## src/rtl/alu_share_arbiter_pkg.sv

```systemverilog
// Shared ALU opcodes, FSM state encodings and flag bit positions for the ALU share arbiter.
// Purely declarative: no logic, no latency, no backpressure.
package alu_share_arbiter_pkg;

  localparam logic [3:0] ALU_FWD  = 4'b0000;
  localparam logic [3:0] ALU_ADD  = 4'b0001;
  localparam logic [3:0] ALU_AND  = 4'b0010;
  localparam logic [3:0] ALU_XOR  = 4'b0011;
  localparam logic [3:0] ALU_DIFF = 4'b0100;
  localparam logic [3:0] ALU_COMP = 4'b0101;
  localparam logic [3:0] ALU_SLLV = 4'b1000;
  localparam logic [3:0] ALU_SRLV = 4'b1010;
  localparam logic [3:0] ALU_SRAV = 4'b1011;
  localparam logic [3:0] ALU_SLL  = 4'b1100;
  localparam logic [3:0] ALU_SRL  = 4'b1110;
  localparam logic [3:0] ALU_SRA  = 4'b1111;

  localparam logic [1:0] ST_IDLE = 2'd0;
  localparam logic [1:0] ST_EXEC = 2'd1;
  localparam logic [1:0] ST_RESP = 2'd2;

  localparam int FLAG_ZERO  = 0;
  localparam int FLAG_SIGN  = 1;
  localparam int FLAG_CARRY = 2;
  localparam int FLAG_EQUAL = 3;

  function automatic logic [3:0] pack_flags(input logic feq, input logic fc,
                                            input logic fs, input logic fz);
    logic [3:0] f;
    f             = '0;
    f[FLAG_EQUAL] = feq;
    f[FLAG_CARRY] = fc;
    f[FLAG_SIGN]  = fs;
    f[FLAG_ZERO]  = fz;
    return f;
  endfunction

endpackage

```

## src/rtl/alu_share_arbiter_if.sv

```systemverilog
// Two requester ports plus the shared response bus of the ALU share arbiter.
// master = requester side (drives requests and response-ready), slave = arbiter side.
interface alu_share_arbiter_if #(
  parameter int WIDTH = 32
);
  logic             r0_valid;
  logic             r0_ready;
  logic [WIDTH-1:0] r0_A;
  logic [WIDTH-1:0] r0_B;
  logic [3:0]       r0_code;
  logic [4:0]       r0_shamt;
  logic             r0_rvalid;
  logic             r0_rready;

  logic             r1_valid;
  logic             r1_ready;
  logic [WIDTH-1:0] r1_A;
  logic [WIDTH-1:0] r1_B;
  logic [3:0]       r1_code;
  logic [4:0]       r1_shamt;
  logic             r1_rvalid;
  logic             r1_rready;

  logic [WIDTH-1:0] rsp_result;
  logic [3:0]       rsp_flags;
  logic             rsp_id;

  modport master (
    output r0_valid, r0_A, r0_B, r0_code, r0_shamt, r0_rready,
    output r1_valid, r1_A, r1_B, r1_code, r1_shamt, r1_rready,
    input  r0_ready, r0_rvalid, r1_ready, r1_rvalid,
    input  rsp_result, rsp_flags, rsp_id
  );

  modport slave (
    input  r0_valid, r0_A, r0_B, r0_code, r0_shamt, r0_rready,
    input  r1_valid, r1_A, r1_B, r1_code, r1_shamt, r1_rready,
    output r0_ready, r0_rvalid, r1_ready, r1_rvalid,
    output rsp_result, rsp_flags, rsp_id
  );
endinterface

```

## src/rtl/alu_share_arbiter_alu.sv

```systemverilog
// Combinational 32-bit ALU with {equal,carry,sign,zero} flags; zero latency, no handshake.
// Carry is the adder carry-out for ADD/DIFF (DIFF: 1 means no borrow), 0 otherwise.
module alu_share_arbiter_alu
  import alu_share_arbiter_pkg::*;
#(
  parameter int WIDTH = 32
) (
  input  logic [WIDTH-1:0] i_a,
  input  logic [WIDTH-1:0] i_b,
  input  logic [3:0]       i_code,
  input  logic [4:0]       i_shamt,
  output logic [WIDTH-1:0] o_result,
  output logic [3:0]       o_flags
);

  logic             w_sub;
  logic [WIDTH-1:0] w_b_op;
  logic [WIDTH:0]   w_sum;
  logic             w_lt;
  logic [WIDTH-1:0] w_result;
  logic             w_carry;

  always_comb begin
    w_sub    = (i_code == ALU_DIFF) || (i_code == ALU_COMP);
    w_b_op   = w_sub ? ~i_b : i_b;
    w_sum    = {1'b0, i_a} + {1'b0, w_b_op} + {{WIDTH{1'b0}}, w_sub};
    // signed less-than: differing signs decide directly, otherwise the difference's sign
    w_lt     = (i_a[WIDTH-1] != i_b[WIDTH-1]) ? i_a[WIDTH-1] : w_sum[WIDTH-1];
    w_result = '0;
    w_carry  = 1'b0;
    case (i_code)
      ALU_FWD:  w_result = i_a;
      ALU_ADD:  begin w_result = w_sum[WIDTH-1:0]; w_carry = w_sum[WIDTH]; end
      ALU_AND:  w_result = i_a & i_b;
      ALU_XOR:  w_result = i_a ^ i_b;
      ALU_DIFF: begin w_result = w_sum[WIDTH-1:0]; w_carry = w_sum[WIDTH]; end
      ALU_COMP: w_result = {{(WIDTH-1){1'b0}}, w_lt};
      ALU_SLLV: w_result = i_a << i_b[4:0];
      ALU_SRLV: w_result = i_a >> i_b[4:0];
      ALU_SRAV: w_result = $signed(i_a) >>> i_b[4:0];
      ALU_SLL:  w_result = i_a << i_shamt;
      ALU_SRL:  w_result = i_a >> i_shamt;
      ALU_SRA:  w_result = $signed(i_a) >>> i_shamt;
      default:  w_result = '0;
    endcase
  end

  assign o_result = w_result;
  assign o_flags  = pack_flags(i_a == i_b, w_carry, w_result[WIDTH-1], w_result == '0);

endmodule

```

## src/rtl/alu_share_arbiter.sv

```systemverilog
// Shares one ALU between two requesters (RR or fixed priority); accept -> result 2 edges later.
// rX_ready only in IDLE (also in RESP on handshake with ALU_ARB_B2B_EN); result held until rready.
module alu_share_arbiter
  import alu_share_arbiter_pkg::*;
#(
  parameter int WIDTH      = 32,
  parameter bit FIXED_PRIO = 1'b0
) (
  input  logic                clk,
  input  logic                rst,
  alu_share_arbiter_if.slave  bus
);

  logic [1:0]       r_state;
  logic             r_last_grant;
  logic             r_gnt_id;
  logic             r_rsp_id;
  logic [WIDTH-1:0] r_rsp_result;
  logic [3:0]       r_rsp_flags;
  logic [WIDTH-1:0] r_op_a;
  logic [WIDTH-1:0] r_op_b;
  logic [3:0]       r_op_code;
  logic [4:0]       r_op_shamt;

  logic             w_any;
  logic             w_win;
  logic             w_rsp_hs;
  logic             w_can_accept;
  logic             w_accept;
  logic [WIDTH-1:0] w_alu_result;
  logic [3:0]       w_alu_flags;

  always_comb begin
    w_any = bus.r0_valid || bus.r1_valid;
    if (FIXED_PRIO)
      w_win = !bus.r0_valid;
    else if (bus.r0_valid && bus.r1_valid)
      w_win = !r_last_grant;
    else
      w_win = !bus.r0_valid;
    // rready of the non-owning port never completes the response
    w_rsp_hs = (r_state == ST_RESP) && (r_rsp_id ? bus.r1_rready : bus.r0_rready);
`ifdef ALU_ARB_B2B_EN
    w_can_accept = (r_state == ST_IDLE) || w_rsp_hs;
`else
    w_can_accept = (r_state == ST_IDLE);
`endif
    w_accept = !rst && w_any && w_can_accept;
  end

  assign bus.r0_ready   = w_accept && !w_win;
  assign bus.r1_ready   = w_accept && w_win;
  assign bus.r0_rvalid  = (r_state == ST_RESP) && !r_rsp_id;
  assign bus.r1_rvalid  = (r_state == ST_RESP) && r_rsp_id;
  assign bus.rsp_result = r_rsp_result;
  assign bus.rsp_flags  = r_rsp_flags;
  assign bus.rsp_id     = r_rsp_id;

  alu_share_arbiter_alu #(
    .WIDTH (WIDTH)
  ) u_alu (
    .i_a      (r_op_a),
    .i_b      (r_op_b),
    .i_code   (r_op_code),
    .i_shamt  (r_op_shamt),
    .o_result (w_alu_result),
    .o_flags  (w_alu_flags)
  );

  always_ff @(posedge clk) begin
    if (rst) begin
      r_state      <= ST_IDLE;
      r_last_grant <= 1'b1;
      r_gnt_id     <= 1'b0;
      r_rsp_id     <= 1'b0;
      r_rsp_result <= '0;
      r_rsp_flags  <= '0;
    end else begin
      case (r_state)
        ST_IDLE: if (w_accept) r_state <= ST_EXEC;
        ST_EXEC: begin
          r_rsp_result <= w_alu_result;
          r_rsp_flags  <= w_alu_flags;
          r_rsp_id     <= r_gnt_id;
          r_state      <= ST_RESP;
        end
        ST_RESP: if (w_rsp_hs) r_state <= w_accept ? ST_EXEC : ST_IDLE;
        default: r_state <= ST_IDLE;
      endcase
      if (w_accept) begin
        r_gnt_id     <= w_win;
        r_last_grant <= w_win;
      end
    end
  end

  // operand registers carry no reset: an op in flight at reset is discarded anyway
  always_ff @(posedge clk) begin
    if (w_accept) begin
      r_op_a     <= w_win ? bus.r1_A     : bus.r0_A;
      r_op_b     <= w_win ? bus.r1_B     : bus.r0_B;
      r_op_code  <= w_win ? bus.r1_code  : bus.r0_code;
      r_op_shamt <= w_win ? bus.r1_shamt : bus.r0_shamt;
    end
  end

endmodule

```

## src/flat_wrapper.sv

```systemverilog
// flat-port wrapper written by rule: the top's interface ports become plain ports
module alu_share_arbiter_flat import alu_share_arbiter_pkg::*;
#(
  parameter int WIDTH      = 32,
  parameter bit FIXED_PRIO = 1'b0
)
  (clk, rst, bus_r0_valid, bus_r0_A, bus_r0_B, bus_r0_code, bus_r0_shamt, bus_r0_rready, bus_r1_valid, bus_r1_A, bus_r1_B, bus_r1_code, bus_r1_shamt, bus_r1_rready, bus_r0_ready, bus_r0_rvalid, bus_r1_ready, bus_r1_rvalid, bus_rsp_result, bus_rsp_flags, bus_rsp_id);
  alu_share_arbiter_if #(.WIDTH(WIDTH)) bus_i ();
  input  logic clk;
  input  logic rst;
  input wire logic [$bits(bus_i.r0_valid)-1:0] bus_r0_valid;
  input wire logic [$bits(bus_i.r0_A)-1:0] bus_r0_A;
  input wire logic [$bits(bus_i.r0_B)-1:0] bus_r0_B;
  input wire logic [$bits(bus_i.r0_code)-1:0] bus_r0_code;
  input wire logic [$bits(bus_i.r0_shamt)-1:0] bus_r0_shamt;
  input wire logic [$bits(bus_i.r0_rready)-1:0] bus_r0_rready;
  input wire logic [$bits(bus_i.r1_valid)-1:0] bus_r1_valid;
  input wire logic [$bits(bus_i.r1_A)-1:0] bus_r1_A;
  input wire logic [$bits(bus_i.r1_B)-1:0] bus_r1_B;
  input wire logic [$bits(bus_i.r1_code)-1:0] bus_r1_code;
  input wire logic [$bits(bus_i.r1_shamt)-1:0] bus_r1_shamt;
  input wire logic [$bits(bus_i.r1_rready)-1:0] bus_r1_rready;
  output wire logic [$bits(bus_i.r0_ready)-1:0] bus_r0_ready;
  output wire logic [$bits(bus_i.r0_rvalid)-1:0] bus_r0_rvalid;
  output wire logic [$bits(bus_i.r1_ready)-1:0] bus_r1_ready;
  output wire logic [$bits(bus_i.r1_rvalid)-1:0] bus_r1_rvalid;
  output wire logic [$bits(bus_i.rsp_result)-1:0] bus_rsp_result;
  output wire logic [$bits(bus_i.rsp_flags)-1:0] bus_rsp_flags;
  output wire logic [$bits(bus_i.rsp_id)-1:0] bus_rsp_id;
  assign bus_i.r0_valid = bus_r0_valid;
  assign bus_i.r0_A = bus_r0_A;
  assign bus_i.r0_B = bus_r0_B;
  assign bus_i.r0_code = bus_r0_code;
  assign bus_i.r0_shamt = bus_r0_shamt;
  assign bus_i.r0_rready = bus_r0_rready;
  assign bus_i.r1_valid = bus_r1_valid;
  assign bus_i.r1_A = bus_r1_A;
  assign bus_i.r1_B = bus_r1_B;
  assign bus_i.r1_code = bus_r1_code;
  assign bus_i.r1_shamt = bus_r1_shamt;
  assign bus_i.r1_rready = bus_r1_rready;
  assign bus_r0_ready = bus_i.r0_ready;
  assign bus_r0_rvalid = bus_i.r0_rvalid;
  assign bus_r1_ready = bus_i.r1_ready;
  assign bus_r1_rvalid = bus_i.r1_rvalid;
  assign bus_rsp_result = bus_i.rsp_result;
  assign bus_rsp_flags = bus_i.rsp_flags;
  assign bus_rsp_id = bus_i.rsp_id;
  alu_share_arbiter #(.WIDTH(WIDTH), .FIXED_PRIO(FIXED_PRIO)) u_core (.clk(clk), .rst(rst), .bus(bus_i));
endmodule
```

## config.mk

```make
export PLATFORM = asap7
export DESIGN_NAME = alu_share_arbiter_flat
export DESIGN_NICKNAME = d
export VERILOG_FILES = /design/src/rtl/alu_share_arbiter_pkg.sv /design/src/rtl/alu_share_arbiter_if.sv /design/src/rtl/alu_share_arbiter_alu.sv /design/src/rtl/alu_share_arbiter.sv /design/src/flat_wrapper.sv
export SDC_FILE = /design/constraint.sdc
export NUM_CORES = 1
export LEC_CHECK = 0
export BUFFER_PORTS_ARGS = -buffer_cell BUFx2_ASAP7_75t_R
export CAP_MARGIN = 20
export CORE_MARGIN = 1
export CORE_UTILIZATION = 67
export CORNER = WC
export DETAILED_ROUTE_END_ITERATION = 8
export PLACE_DENSITY_LB_ADDON = 0.12
export SETUP_SLACK_MARGIN = 40.0
export SYNTH_ARGS = -nofsm -noshare
export SYNTH_HDL_FRONTEND = slang
export SYNTH_SLANG_ARGS = --single-unit
```

## constraint.sdc

```tcl
# times in ps, capacitances in fF
create_clock -name clk -period 1685 [get_ports clk]
set_input_delay 505.5 -clock clk [delete_from_list [all_inputs] [get_ports clk]]
set_output_delay 505.5 -clock clk [all_outputs]
set_load 10 [all_outputs]
```

After elaboration in Yosys (flattened, before gate mapping)
Index checks and enable logic that the tools add are counted.
{ "word_totals": {"register_bits": 114, "out_inout_bits": 41} }
{ "classes": {"n_addsub": 2, "n_eq_ne": 17, "shift": 6, "muxes": 14, "bitwise_logic": 3, "n_reduce_logical": 20} }
{ "op_table": {"columns": ["cell", "count"], "rows": [
  ["case mux 32 bit (11 select lines)", 1],
  ["two-way mux 32 bit", 3],
  ["left shift 32 x 5 -> 32 bit", 2],
  [">> shifter 32 x 5 -> 32 bit", 2],
  [">>> shifter 32 x 5 -> 32 bit", 2],
  ["adder 32 x 32 -> 33 bit", 1],
  ["adder 33 x 1 -> 33 bit", 1],
  ["bitwise AND 32 bit", 1],
  ["== test 32 bit", 1],
  ["logical NOT 32 bit", 1],
  ["inverter 32 bit", 1],
  ["bitwise XOR 32 bit", 1],
  ["== test 4 bit (second input constant)", 6],
  ["== test 4 x 2 -> 1 bit (second input constant)", 2],
  ["== test 4 x 3 -> 1 bit (second input constant)", 2],
  ["logical AND 1 bit", 8],
  ["case mux 2 bit (3 select lines)", 1],
  ["logical NOT 1 bit", 5],
  ["two-way mux 1 bit", 5],
  ["two-way mux 5 bit", 1],
  ["== test 4 x 1 -> 1 bit (second input constant)", 1],
  ["logical NOT 4 bit", 1],
  ["two-way mux 2 bit", 2],
  ["two-way mux 4 bit", 1],
  ["other kinds (9)", 10]
]} }

Logic depth before layout (Yosys ltp)
Gate-level depths: netlist of the first run.
{ "depth": {"depth_word": 8, "depth_mapped": 17, "depth_no_buf": 13} }

Hierarchy
From an unflattened synthesis of the first run, not the netlist that was laid out.
{ "unflattened": {"hier_cells": 2318, "hier_area_um2": 255.923} }
{ "modules_own_cells": {"columns": ["mod", "n_inst", "cells_per_inst", "area_each_um2", "seq_area_each_um2"], "rows": [
  ["alu_share_arbiter_alu", 1, 1848, 188.796, 0.000],
  ["alu_share_arbiter", 1, 470, 67.126, 33.242]
]} }

Worst setup path before layout of the first run
Ideal clock, no wire load.
{ "synth_path": {"path_type": "input to output", "from": "in rst", "to": "out bus_r0_ready", "arrival_ps": 793.6, "required_ps": 1179.5, "slack_ps": 385.9, "stages": 7, "path_buffers": 3, "path_cell_list": "BUFx2 INVx1 NAND2x1 INVx1 BUFx2 BUFx2 AND2x2"} }
{ "synth_via": {"elab_chain_cells": 4} }
{ "synth_rtl": {"columns": ["item", "line_no", "text"], "rows": [
  ["from (decl)", "flat_wrapper.sv:10", "input logic rst;"],
  ["logical NOT 1 bit", "alu_share_arbiter.sv:48", "w_accept = !rst && w_any && w_can_accept;"],
  ["logical AND 1 bit (2 in series)", "alu_share_arbiter.sv:48", null],
  ["logical AND 1 bit", "alu_share_arbiter.sv:51", "assign bus.r0_ready = w_accept && !w_win;"],
  ["to (decl)", "flat_wrapper.sv:23", "output wire logic [$bits(bus_i.r0_ready)-1:0] bus_r0_ready;"]
]} }
No other way between the ends.

Worst setup path after layout of the first run
Same ends and word-level chain as after synthesis.

==> results of run 1 <==
area by class of cell:
type | count | area [um2]
clock buffers | 21 | 4.56
clock inverters | 11 | 1.49
fillers | 2356 | 131
inverters | 177 | 7.81
multi-input cells | 1996 | 223
flip-flops and latches | 113 | 33.0
well taps | 152 | 4.43
repair buffers | 251 | 18.8
worst register-to-register path, delay by kind of cell, from the launching register on:
family | cells | stage delay (ps)
AND/OR/NAND/NOR | 5 | 381
flip-flops | 1 | 171
buffers and inverters | 2 | 308
AO/OA/AOI/OAI | 6 | 391
placed cells by master (no fill, tap or decap), types with 5 or more instances in the layout:
master,synthesis,layout
AO32x1,14,14
OA222x2,19,19
AO21x1,195,193
NAND2x1,204,204
OR3x1,157,157
OA21x2,190,190
NAND3x1,8,8
AOI21x1,112,112
AND3x1,117,117
NAND2x2,5,5
OA31x2,12,12
AOI221x1,5,5
AO31x2,14,14
BUFx2,258,243
NOR3x1,11,11
AND2x2,90,90
AOI211x1,36,36
OA211x2,223,223
OA22x2,19,19
AND4x1,44,44
OR5x1,12,12
DFFHQNx1,113,112
OAI22x1,11,11
AO221x1,29,29
AO211x2,26,26
XOR2x2,18,18
AND5x1,16,16
OR4x1,49,49
INVx1,175,174
OA33x2,40,40
XNOR2x2,96,96
OR2x2,64,64
AO22x1,35,35
NOR2x1,67,67
OAI21x1,34,34
MAJx2,5,5
BUFx10,0,18
sequential cells by signal, indices dropped and copies added, names as in the netlist:
signal / flops
u_core.r_op_a: 32
u_core.r_op_b: 32
u_core.bus.rsp_result: 31
u_core.r_op_shamt: 5
u_core.bus.rsp_flags: 4
u_core.r_op_code: 4
u_core.r_state: 2
u_core.bus.rsp_id: 1
u_core.r_gnt_id: 1
u_core.r_last_grant: 1
synthesized netlist by cell type, drive strengths merged:
library cell | n | share of area
OA221 | 3 | 0.0024
AOI211 | 36 | 0.022
OA33 | 40 | 0.020
OA22 | 19 | 0.0097
OR5 | 12 | 0.0049
AO211 | 26 | 0.021
AND5 | 16 | 0.0065
NOR2 | 67 | 0.020
AO33 | 4 | 0.0020
OAI21 | 34 | 0.014
OA21 | 190 | 0.068
OR3 | 157 | 0.048
NAND3 | 8 | 0.0045
OA222 | 19 | 0.012
OA31 | 12 | 0.0092
DFFHQN | 113 | 0.12
AOI22 | 3 | 0.0015
FA | 1 | 0.00071
OA211 | 223 | 0.091
AO31 | 14 | 0.011
INV | 177 | 0.027
AO22 | 35 | 0.016
XNOR2 | 97 | 0.054
MAJ | 5 | 0.0023
AO32 | 14 | 0.0057
AO222 | 3 | 0.0018
AND3 | 117 | 0.036
AND2 | 92 | 0.029
NAND2 | 209 | 0.065
OR4 | 49 | 0.017
AO221 | 29 | 0.015
XOR2 | 18 | 0.010
AO21 | 196 | 0.060
BUF | 296 | 0.081
NOR3 | 11 | 0.0062
OAI22 | 11 | 0.0056
AOI21 | 112 | 0.046
AOI221 | 5 | 0.0036
OR2 | 64 | 0.020
AND4 | 45 | 0.016
final timing paths:
path / startpoint / to / slack [ps] / cells past startpoint
setup / recovery: rst / bus_r0_ready / 317 / 7
hold / removal: u_core.r_op_a[29]$_DFFE_PP_ / u_core.r_op_a[29]$_DFFE_PP_ / 78 / 1
setup reg to reg: u_core.r_op_b[0]$_DFFE_PP_ / u_core.bus.rsp_flags[0]$_SDFFE_PP0P_ / 416 / 13
hold reg to reg: u_core.r_op_a[29]$_DFFE_PP_ / u_core.r_op_a[29]$_DFFE_PP_ / 78 / 1
power by group through the flow:
| stage | clock network [mW] | registers [mW] | logic (mW) |
|---|---|---|---|
| finish | 0.0809 | 0.115 | 0.658 |
| global route | 0.0839 | 0.116 | 0.669 |
| CTS | 0.0812 | 0.114 | 0.639 |
| global placement | 0 | 0.116 | 0.631 |
| floorplan | 0 | 0.0943 | 0.581 |
| detailed placement | 0 | 0.116 | 0.638 |
logic make-up after synthesis:
family                   Yosys count  synth area share
AND/OR/NAND/NOR                  847             0.273
adder cells (fa/ha/maj)            6           0.00300
flip-flops                       113             0.115
buffers and inverters            473             0.108
AO/OA/AOI/OAI                   1028             0.437
XOR/XNOR                         115            0.0645
layer usage:
layer  vias to the layer above  wire length [um]  global-route usage
M1                        9506                 -                   -
M2                       13800              2600               0.425
M3                        3140              4030               0.380
M4                         600              1870               0.131
M5                          55               720              0.0991
M6                           2                76             0.00584
M7                           -                 9             0.00187
metrics by stage:
step | hold slack, ps | setup WS [ps] | utilization
2_1_floorplan | 82.5 | 386 | -
5_1_grt | 82.0 | 307 | 0.691
6_report | 78.4 | 317 | 0.691
3_3_place_gp | 76.9 | 278 | 0.676
3_5_place_dp | 78.1 | 267 | 0.676
4_1_cts | 78.5 | 272 | 0.690
==> metrics, run 1 <==
status completed; synthesized cell area 286 um2; sequential share of the synthesized area 0.115; RSZ-0062 raised after global routing no; via count 27100; Starting Density 0.677; share of cells above drive strength 1 0.438; maximum fanout along the worst path 30; Sequential Power Share 0.135; slowest CP cell NAND2x1; worst slew pin tran 284 ps; # placed instances 2687; Critical Path AT 862 ps; fin area 293 um2; chip width 22.7 um; leakage 3180 nW; row count 76; root buf cell BUFx4; number of max-cap violations 0; largest stage delay on the critical path 60 ps; total die area 514 um2; number of CTS-inserted buffers 17; Int Pwr 0.441 mW; Iter 0 DRT Violations 938; Pwr Density 2920 nW/um2; routability cong. 0.769; worst-skew pair later-pin latency 136 ps; total track usage 0.210; Final Skew 12.1 ps; Residual DRC 0; most used cell, CP BUFx2; vias in the first global route 23000; vias per cell 9.97; global-route wire length before repair 13200 um; final setup violation count 0; clock sink count 113; Hold Crit Class flip-flop to flip-flop; hold_buf cts 0; Die Span Y 22.7 um; combinational share of power 0.771; peak supply drop 0.00130 V; Max Slew Vio Count 0; post-synthesis net count 2735; CP Class input port to output pin; CTS resizes 0; Routed WL 9310 um; Req. time, crit path 1180 ps; startpoint types input port; Cell variety after synth 51; Rel. slew slack 0.111; worst-path cell chain BUFx2, INVx1, NAND2x1, INVx2, BUFx10, AND2x2, BUFx2; Antenna Nets Post-Route 0; post-layout min period 1368 ps; Ant. Diodes 0; crit path capture type output pin; Max Fclk 0.731 GHz; Sum Neg Setup Slack 0 ps; final worst-path cycle share 0.812; Syn. warnings 1; Placed Area 286 um2; clock share of power 0.095; delay-heaviest family, CP buffers and inverters; clock transition at the registers of the reported paths 27 ps; Synth Register Bits 113; final cell count without fillers 2721; dpl hpwl 7020 um; Nets 2709; area delta synth->final 2.17%; total power 0.854 mW; sum of buffers and inverters on the critical path 5; CTS tree built; DR WL/cell 3.42 um; Final Hold Viols 0; core area 423 um2; post-CTS setup buffers 0; switching part of the total 0.480; largest net degree at the start of global routing 90; post-synthesis cell count 2582; Ports 193; deepest clock path buffer count 2; GRT Residual Overflow 0; H-tree Lvls 4; sw power 0.410 mW; IO Port Bufs 192; syn_area_per_cell 0.111 um2; DR pass1 iterations 5
No activity file was read; power rests on OpenSTA's default activity.
==> run 2, diff against run 1 <==
ABC_AREA = 1   (was not set)
CORE_UTILIZATION = 56   (was 67)
clock period = 1200 ps   (was 1685 ps; I/O delays follow)
==> run 2 against run 1 <==
  * First-iteration DRC count decreased by 39%
  * Clock skew increased by 0.64 ps
  * Via count decreased by 5.4%
  * Highest routed layer is now M6
  * Final area increased by 5.8%
  * Routed wire length increased by 6.0%
  * Register-to-register slack got worse by 230 ps
  * Sequential share of layout area decreased by 0.63 points
  * Non-clock buffer count increased by 23
  * Total power increased by 56%
==> metrics, run 2 <==
Routed WL 9860 um (+6.0%); total track usage 0.189 (-0.0207); Pwr Density 4290 nW/um2 (+47%); sequential share of the synthesized area 0.112 (-0.00291); final worst-path cycle share 0.846; delay-heaviest family, CP simple AND/OR/NAND/NOR gates; row count 84 (+11%); critical path launch point u_core.r_op_code[3]$_DFFE_PP_; launch point of the worst reg-to-reg path u_core.r_op_code[3]$_DFFE_PP_; switching part of the total 0.560 (+0.0796); crit path capture type flip-flop; CP endpoint u_core.bus.rsp_flags[0]$_SDFFE_PP0P_; # placed instances 2874 (+7.0%); Hold Crit Class flip-flop to flip-flop; most common library cell in the layout ignoring fill and taps AOI21x1; Antenna Nets Post-Route 0 (unchanged); final cell count without fillers 2906 (+6.8%); status completed; Placed Area 302 um2 (+5.5%); dominant cell type by area after synthesis AOI21x1; Int Pwr 0.581 mW (+32%); Nets 2878 (+6.2%); share of cells above drive strength 1 0.226 (-0.211); H-tree Lvls 4 (unchanged); Synth Register Bits 113 (unchanged); register area 33.0 um2 (about the same); post-synthesis cell count 2634 (+2.0%); vias per cell 8.83 (-11%); DR WL M3 4640 um (+15%); clock share of power 0.111 (+0.016); final setup violation count 0 (unchanged); clock sink count 113 (unchanged); fill cell count 3006 (+28%); leakage 3350 nW (+5.6%); Critical Path AT 1114 ps (+252 ps); Sum Neg Setup Slack 0 ps (unchanged); most used cell, CP NAND2x1; slowest CP cell DFFHQNx1; reg2reg end u_core.bus.rsp_flags[0]$_SDFFE_PP0P_; startpoint types flip-flop; worst slew pin tran 311 ps (+26.6 ps); routability cong. 0.741 (-3.7%); worst-path cell chain INVx4, NAND2x2, NOR2x2, NAND2x1, NAND2x2, INVx3, OAI21x1, AOI21x1, NOR2x1, NAND2x1, NAND2x1, AOI21x1, NOR2x1, NAND3x1, NOR3x1, NAND3x1, NOR2x1, NAND2x1, AOI21x1; Syn. warnings 1 (unchanged); GRT Residual Overflow 0 (unchanged); Starting Density 0.567 (-0.109); fin area 310 um2 (+5.8%); commonest non-fill, non-tap cells in the layout AOI21x1 (485), OAI21x1 (442), NOR2x1 (277), BUFx2 (259), NAND2x1 (235); Sequential Power Share 0.112 (-0.023); wl on M2 3160 um (+22%); Final Skew 12.7 ps (+0.642 ps); syn_area_per_cell 0.112 um2 (+0.57%); via count 25700 (-5.4%); Main synth FF type DFFHQNx1; dpl hpwl 7850 um (+12%); Cell variety after synth 45 (-12%); FF-to-FF path depth 19 (+6); post-synthesis simple-gate area fraction 0.245 (-0.0280); post-synthesis net count 2787 (+1.9%); slack of the critical path 185 ps (-132 ps); global-route wire length before repair 14000 um (+5.6%); largest stage delay on the critical path 150 ps (+90 ps); pre-CTS WS 224 ps (-43.8 ps); Rel. slew slack 0.0282 (-0.0832); setup slack, reg-to-reg 185 ps (-231 ps); Ant. Diodes 0 (unchanged); most instantiated library cell after synthesis AOI21x1; Iter 0 DRT Violations 573 (-39%); synthesized cell area 294 um2 (+2.6%); IO Port Bufs 192 (unchanged); Die Span Y 24.9 um (+9.8%); Multi-input gate area 232 um2 (+4.4%); ys async rst share 0 (unchanged); Residual DRC 0 (unchanged); Max Slew Vio Count 0 (unchanged); Ports 193 (unchanged); DR pass1 iterations 4 (-1); sum of buffers and inverters on the critical path 2 (-3); Finished Core Util 0.598 (-0.0937); area share of the largest cell type after synthesis 0.193 (+0.0775); chip width 24.9 um (+9.8%); DR WL/cell 3.39 um (-0.75%); total die area 620 um2 (+21%); Compound-Gate Fraction of Synth Area 0.479 (+0.0425); peak supply drop 0.00154 V (+18%); hold_sp u_core.bus.rsp_result[12]$_SDFFE_PP0P_; Crit. path cell count 19 (+12); CTS tree built; number of max-cap violations 0 (unchanged); number of CTS-inserted buffers 17 (unchanged); CTS resizes 0 (unchanged); adder-cell area share of the yosys netlist 0.00248 (-0.000523); CP Class flip-flop to flip-flop; deepest clock path buffer count 2 (unchanged); root buf cell BUFx8; maximum fanout along the worst path 38 (+27%); hold_buf cts 0 (unchanged); largest cells by area after synthesis AOI21x1 (19%), OAI21x1 (18%), DFFHQNx1 (11%), NOR2x1 (8.2%), NAND2x1 (7.0%); vias in the first global route 22400 (-2.5%); sw power 0.744 mW (+81%); post-layout min period 1015 ps; area delta synth->final 5.36%; Req. time, crit path 1299 ps (+120 ps); largest net degree at the start of global routing 75 (-17%); xor-xnor portion of the synthesized cell area 0.0646 (+0.000106); RSZ-0062 raised after global routing no; most instantiated cells after synthesis AOI21x1 (485), OAI21x1 (442), NOR2x1 (277); worst-skew pair later-pin latency 120 ps (-17 ps); Final Hold Viols 0 (unchanged); Max Fclk 0.985 GHz; M4 WL 1600 um (-14%); post-CTS setup buffers 0 (unchanged); largest family of logic cells by synthesized area compound AO/OA/AOI/OAI gates; clock transition at the registers of the reported paths 17 ps (-9 ps); combinational share of power 0.777 (+0.006); core area 518 um2 (+22%)
run 2: layout make-up:
type                       count  area share
sequential                   113       0.106
inverter                     243      0.0356
multi-input combinational   2076       0.751
clock buffer                  28      0.0241
timing repair buffer         274      0.0663
clock inverter                 4     0.00104
tap                          168      0.0158
run 2: cell families (layout without fill, tap and decap cells):
kind of cell,Yosys count,in the layout
compound gates,1216,1216
simple gates,737,737
buf+inv,445,549
xor+xnor,118,118
flops,113,113
fa+ha+maj,5,5
run 2: power groups by stage:
stage          logic [mW]  registers (mW)  clock network [mW]
2_1_floorplan       0.886           0.135                   0
3_3_place_gp         1.01           0.150                   0
3_5_place_dp         1.01           0.150                   0
4_1_cts              1.01           0.148               0.149
5_1_grt              1.06           0.150               0.153
6_report             1.03           0.149               0.148
run 2: worst min path at each step:
stage | endpoint | cells after the start
3_3_place_gp | u_core.bus.rsp_result[12]$_SDFFE_PP0P_ | 1
5_1_grt | u_core.bus.rsp_result[4]$_SDFFE_PP0P_ | 1
6_report | u_core.bus.rsp_result[12]$_SDFFE_PP0P_ | 1
3_5_place_dp | u_core.bus.rsp_result[12]$_SDFFE_PP0P_ | 1
2_1_floorplan | u_core.bus.rsp_result[12]$_SDFFE_PP0P_ | 1
4_1_cts | u_core.bus.rsp_result[4]$_SDFFE_PP0P_ | 1
run 2: worst register-to-register path, delay by kind of cell, from the launching register on:
family	cells	stage delay, ps
buffers and inverters	2	192
and+or+nand+nor	13	510
DFF	1	150
AOI/OAI and AO/OA	4	143
run 2: metal layers:
layer / global-route usage / part of all wire / vias to the layer above
M1: - / - / 9220
M2: 0.408 / 0.32 / 14000
M3: 0.374 / 0.47 / 2204
M4: 0.0859 / 0.16 / 286
M5: 0.0556 / 0.046 / 8
M6: 0 / 0.00091 / 0
M7: 0 / 0 / -
run 2: through the flow:
stage	hold WS [ps]	power, mW
after floorplan	82.6	1.02
after global placement	87.1	1.16
after global routing	92.7	1.37
after detailed placement	89.1	1.16
final	87.8	1.33
after CTS	90.3	1.31
==> run 3, diff against run 2 <==
CORE_UTILIZATION = 62   (was 56)
clock period = 995 ps   (was 1200 ps; I/O delays follow)
==> run 3 against run 2 <==
  * Clock power up 14%
  * Flip-flop and latch count unchanged
  * First-iteration DRC count up 20%
  * Die area down 8.9%
==> metrics, run 3 (synthesis gave the netlist of run 2 again) <==
Ports 193 (unchanged); Residual DRC 0 (unchanged); FF-to-FF path depth 20 (+1); dpl hpwl 8030 um (+2.3%); # placed instances 2899 (+0.87%); fill cell count 2607 (-13%); clock transition at the registers of the reported paths 20 ps (+2 ps); Die Span Y 23.8 um (-4.6%); Pwr Density 5120 nW/um2 (+19%); Starting Density 0.627 (+0.0595); Iter 0 DRT Violations 685 (+20%); share of cells above drive strength 1 0.236 (+0.00958); sw power 0.915 mW (+23%); fin area 313 um2 (+0.99%); WHS 88.4 ps (+0.564 ps); clock share of power 0.105 (-0.006); slack of the critical path 85.5 ps (-99.7 ps); leakage 3390 nW (+1.2%); most used cell, CP NOR2x1; Final Hold Viols 0 (unchanged); Max Fclk 1.10 GHz (+12%); GRT Residual Overflow 0 (unchanged); chip width 23.8 um (-4.6%); crit path capture type flip-flop; M4 WL 1870 um (+17%); DR WL/cell 3.38 um (-0.41%); Hold Crit Class flip-flop to flip-flop; final setup violation count 0 (unchanged); combinational share of power 0.786 (+0.009); Req. time, crit path 1084 ps (-216 ps); via count 26200 (+2.2%); post-layout min period 909 ps (-105 ps); top layer in use M7; CTS tree built; reg2reg end u_core.bus.rsp_flags[0]$_SDFFE_PP0P_; peak supply drop 0.00315 V (+100%); Int Pwr 0.682 mW (+17%); launch point of the worst reg-to-reg path u_core.r_op_code[1]$_DFFE_PP_; Rel. slew slack 0.0989 (+0.0707); vias per cell 8.95 (+1.4%); sum of buffers and inverters on the critical path 2 (unchanged); global-route wire length before repair 14100 um (+1.0%); most common library cell in the layout ignoring fill and taps AOI21x1; IO Port Bufs 192 (unchanged); deepest clock path buffer count 2 (unchanged); core area 469 um2 (-9.5%); maximum fanout along the worst path 23 (-39%); worst-skew pair later-pin latency 118 ps (-2 ps); wl on M2 2920 um (-7.7%); Placed Area 305 um2 (+0.92%); routability cong. 0.716 (-3.3%); DR WL M3 4440 um (-4.4%); worst slew pin tran 288 ps (-22.6 ps); Sum Neg Setup Slack 0 ps (unchanged); largest stage delay on the critical path 134 ps (-16 ps); worst-path cell chain INVx3, NAND2x2, NOR2x1, NAND2x1, AND2x2, BUFx5, OAI21x1, AOI21x1, NOR2x1, NAND2x1, AOI21x1, NOR2x1, OAI21x1, NOR2x1, OAI21x1, NOR2x1, NAND2x1, NOR3x1, NAND2x1, AOI21x1; total track usage 0.207 (+0.0182); root buf cell BUFx8; number of max-cap violations 0 (unchanged); Final Skew 11.5 ps (-1.22 ps); number of CTS-inserted buffers 17 (unchanged); hold_sp u_core.bus.rsp_result[12]$_SDFFE_PP0P_; Hold Crit Depth 1 (unchanged); final cell count without fillers 2931 (+0.86%); RSZ-0062 raised after global routing no; Antenna Nets Post-Route 0 (unchanged); Nets 2911 (+1.1%); setup slack, reg-to-reg 86 ps (-100 ps); largest net degree at the start of global routing 75 (unchanged); Routed WL 9910 um (+0.45%); row count 80 (-4.8%); Finished Core Util 0.667 (+0.0692); final worst-path cycle share 0.914 (+0.0684); CP Class flip-flop to flip-flop; total power 1.60 mW (+20%); startpoint types flip-flop; DR pass1 iterations 5 (+1); Critical Path AT 998 ps (-116 ps); slowest CP cell DFFHQNx2; Sequential Power Share 0.109 (-0.003); Hold Crit Endpoint u_core.bus.rsp_result[12]$_SDFFE_PP0P_; H-tree Lvls 4 (unchanged); pre-CTS WS 79.6 ps (-144 ps); area delta synth->final 6.41%; total die area 565 um2 (-8.9%); switching part of the total 0.572 (+0.0118); Max Slew Vio Count 0 (unchanged); vias in the first global route 22900 (+2.3%); post-CTS setup buffers 0 (unchanged); clock sink count 113 (unchanged); commonest non-fill, non-tap cells in the layout AOI21x1 (485), OAI21x1 (442), NOR2x1 (277), BUFx2 (275), NAND2x1 (235); Ant. Diodes 0 (unchanged); status completed; delay-heaviest family, CP simple AND/OR/NAND/NOR gates
run 3: cell types whose count changed in the layout (fill, tap and decap cells not counted), sizes merged:
cell     previous run  this run
BUF               302       325
CKINVDC             0         4
INV               247       253
run 3: what timing repair did:
action,CTS,global route
endpoints found under the setup margin,0,1
hold buffers,0,0
resized for setup,0,1
run 3: worst max path at each step:
stage | startpoint | slack, ps | depth (start not counted) | endpoint
floorplan | bus_r1_valid | 183 | 6 | bus_r1_ready
global placement | u_core.r_op_code[1]$_DFFE_PP_ | 81 | 19 | u_core.bus.rsp_flags[0]$_SDFFE_PP0P_
detailed placement | u_core.r_op_code[1]$_DFFE_PP_ | 80 | 19 | u_core.bus.rsp_flags[0]$_SDFFE_PP0P_
CTS | u_core.r_op_code[1]$_DFFE_PP_ | 71 | 19 | u_core.bus.rsp_flags[0]$_SDFFE_PP0P_
global route | u_core.r_op_code[1]$_DFFE_PP_ | 63 | 20 | u_core.bus.rsp_flags[0]$_SDFFE_PP0P_
finish | u_core.r_op_code[1]$_DFFE_PP_ | 86 | 20 | u_core.bus.rsp_flags[0]$_SDFFE_PP0P_
run 3: power by group through the flow:
stage	sequential, mW	combinational (mW)	clock, mW
5_1_grt	0.175	1.29	0.173
4_1_cts	0.174	1.23	0.169
3_3_place_gp	0.176	1.22	0
6_report	0.175	1.26	0.168
3_5_place_dp	0.177	1.23	0
2_1_floorplan	0.163	1.07	0
run 3: per-layer routing:
| layer | GRT usage | up-vias |
|---|---|---|
| M1 | - | 9287 |
| M2 | 0.441 | 13700 |
| M3 | 0.388 | 2718 |
| M4 | 0.111 | 453 |
| M5 | 0.0761 | 31 |
| M6 | 0.00482 | 9 |
| M7 | 0.00548 | - |
run 3: worst register-to-register path, stage delays in order (launching register included):
cell	delay, ps
DFFHQNx2	134
INVx3	33
NAND2x2	45
NOR2x1	62
NAND2x1	50
AND2x2	83
BUFx5	91
OAI21x1	58
AOI21x1	26
NOR2x1	37
NAND2x1	32
AOI21x1	27
NOR2x1	29
OAI21x1	23
NOR2x1	24
OAI21x1	26
NOR2x1	23
NAND2x1	19
NOR3x1	24
NAND2x1	18
AOI21x1	19
run 3: layout make-up:
cell class	instances	area [um2]	share of cell area
clock buffer	18	5.74	0.0184
clock inverter	14	2.29	0.00732
inverter	243	11.0	0.0353
multi-input combinational	2076	232	0.743
sequential	113	33.0	0.105
tap	160	4.67	0.0149
timing repair buffer	307	23.5	0.0753
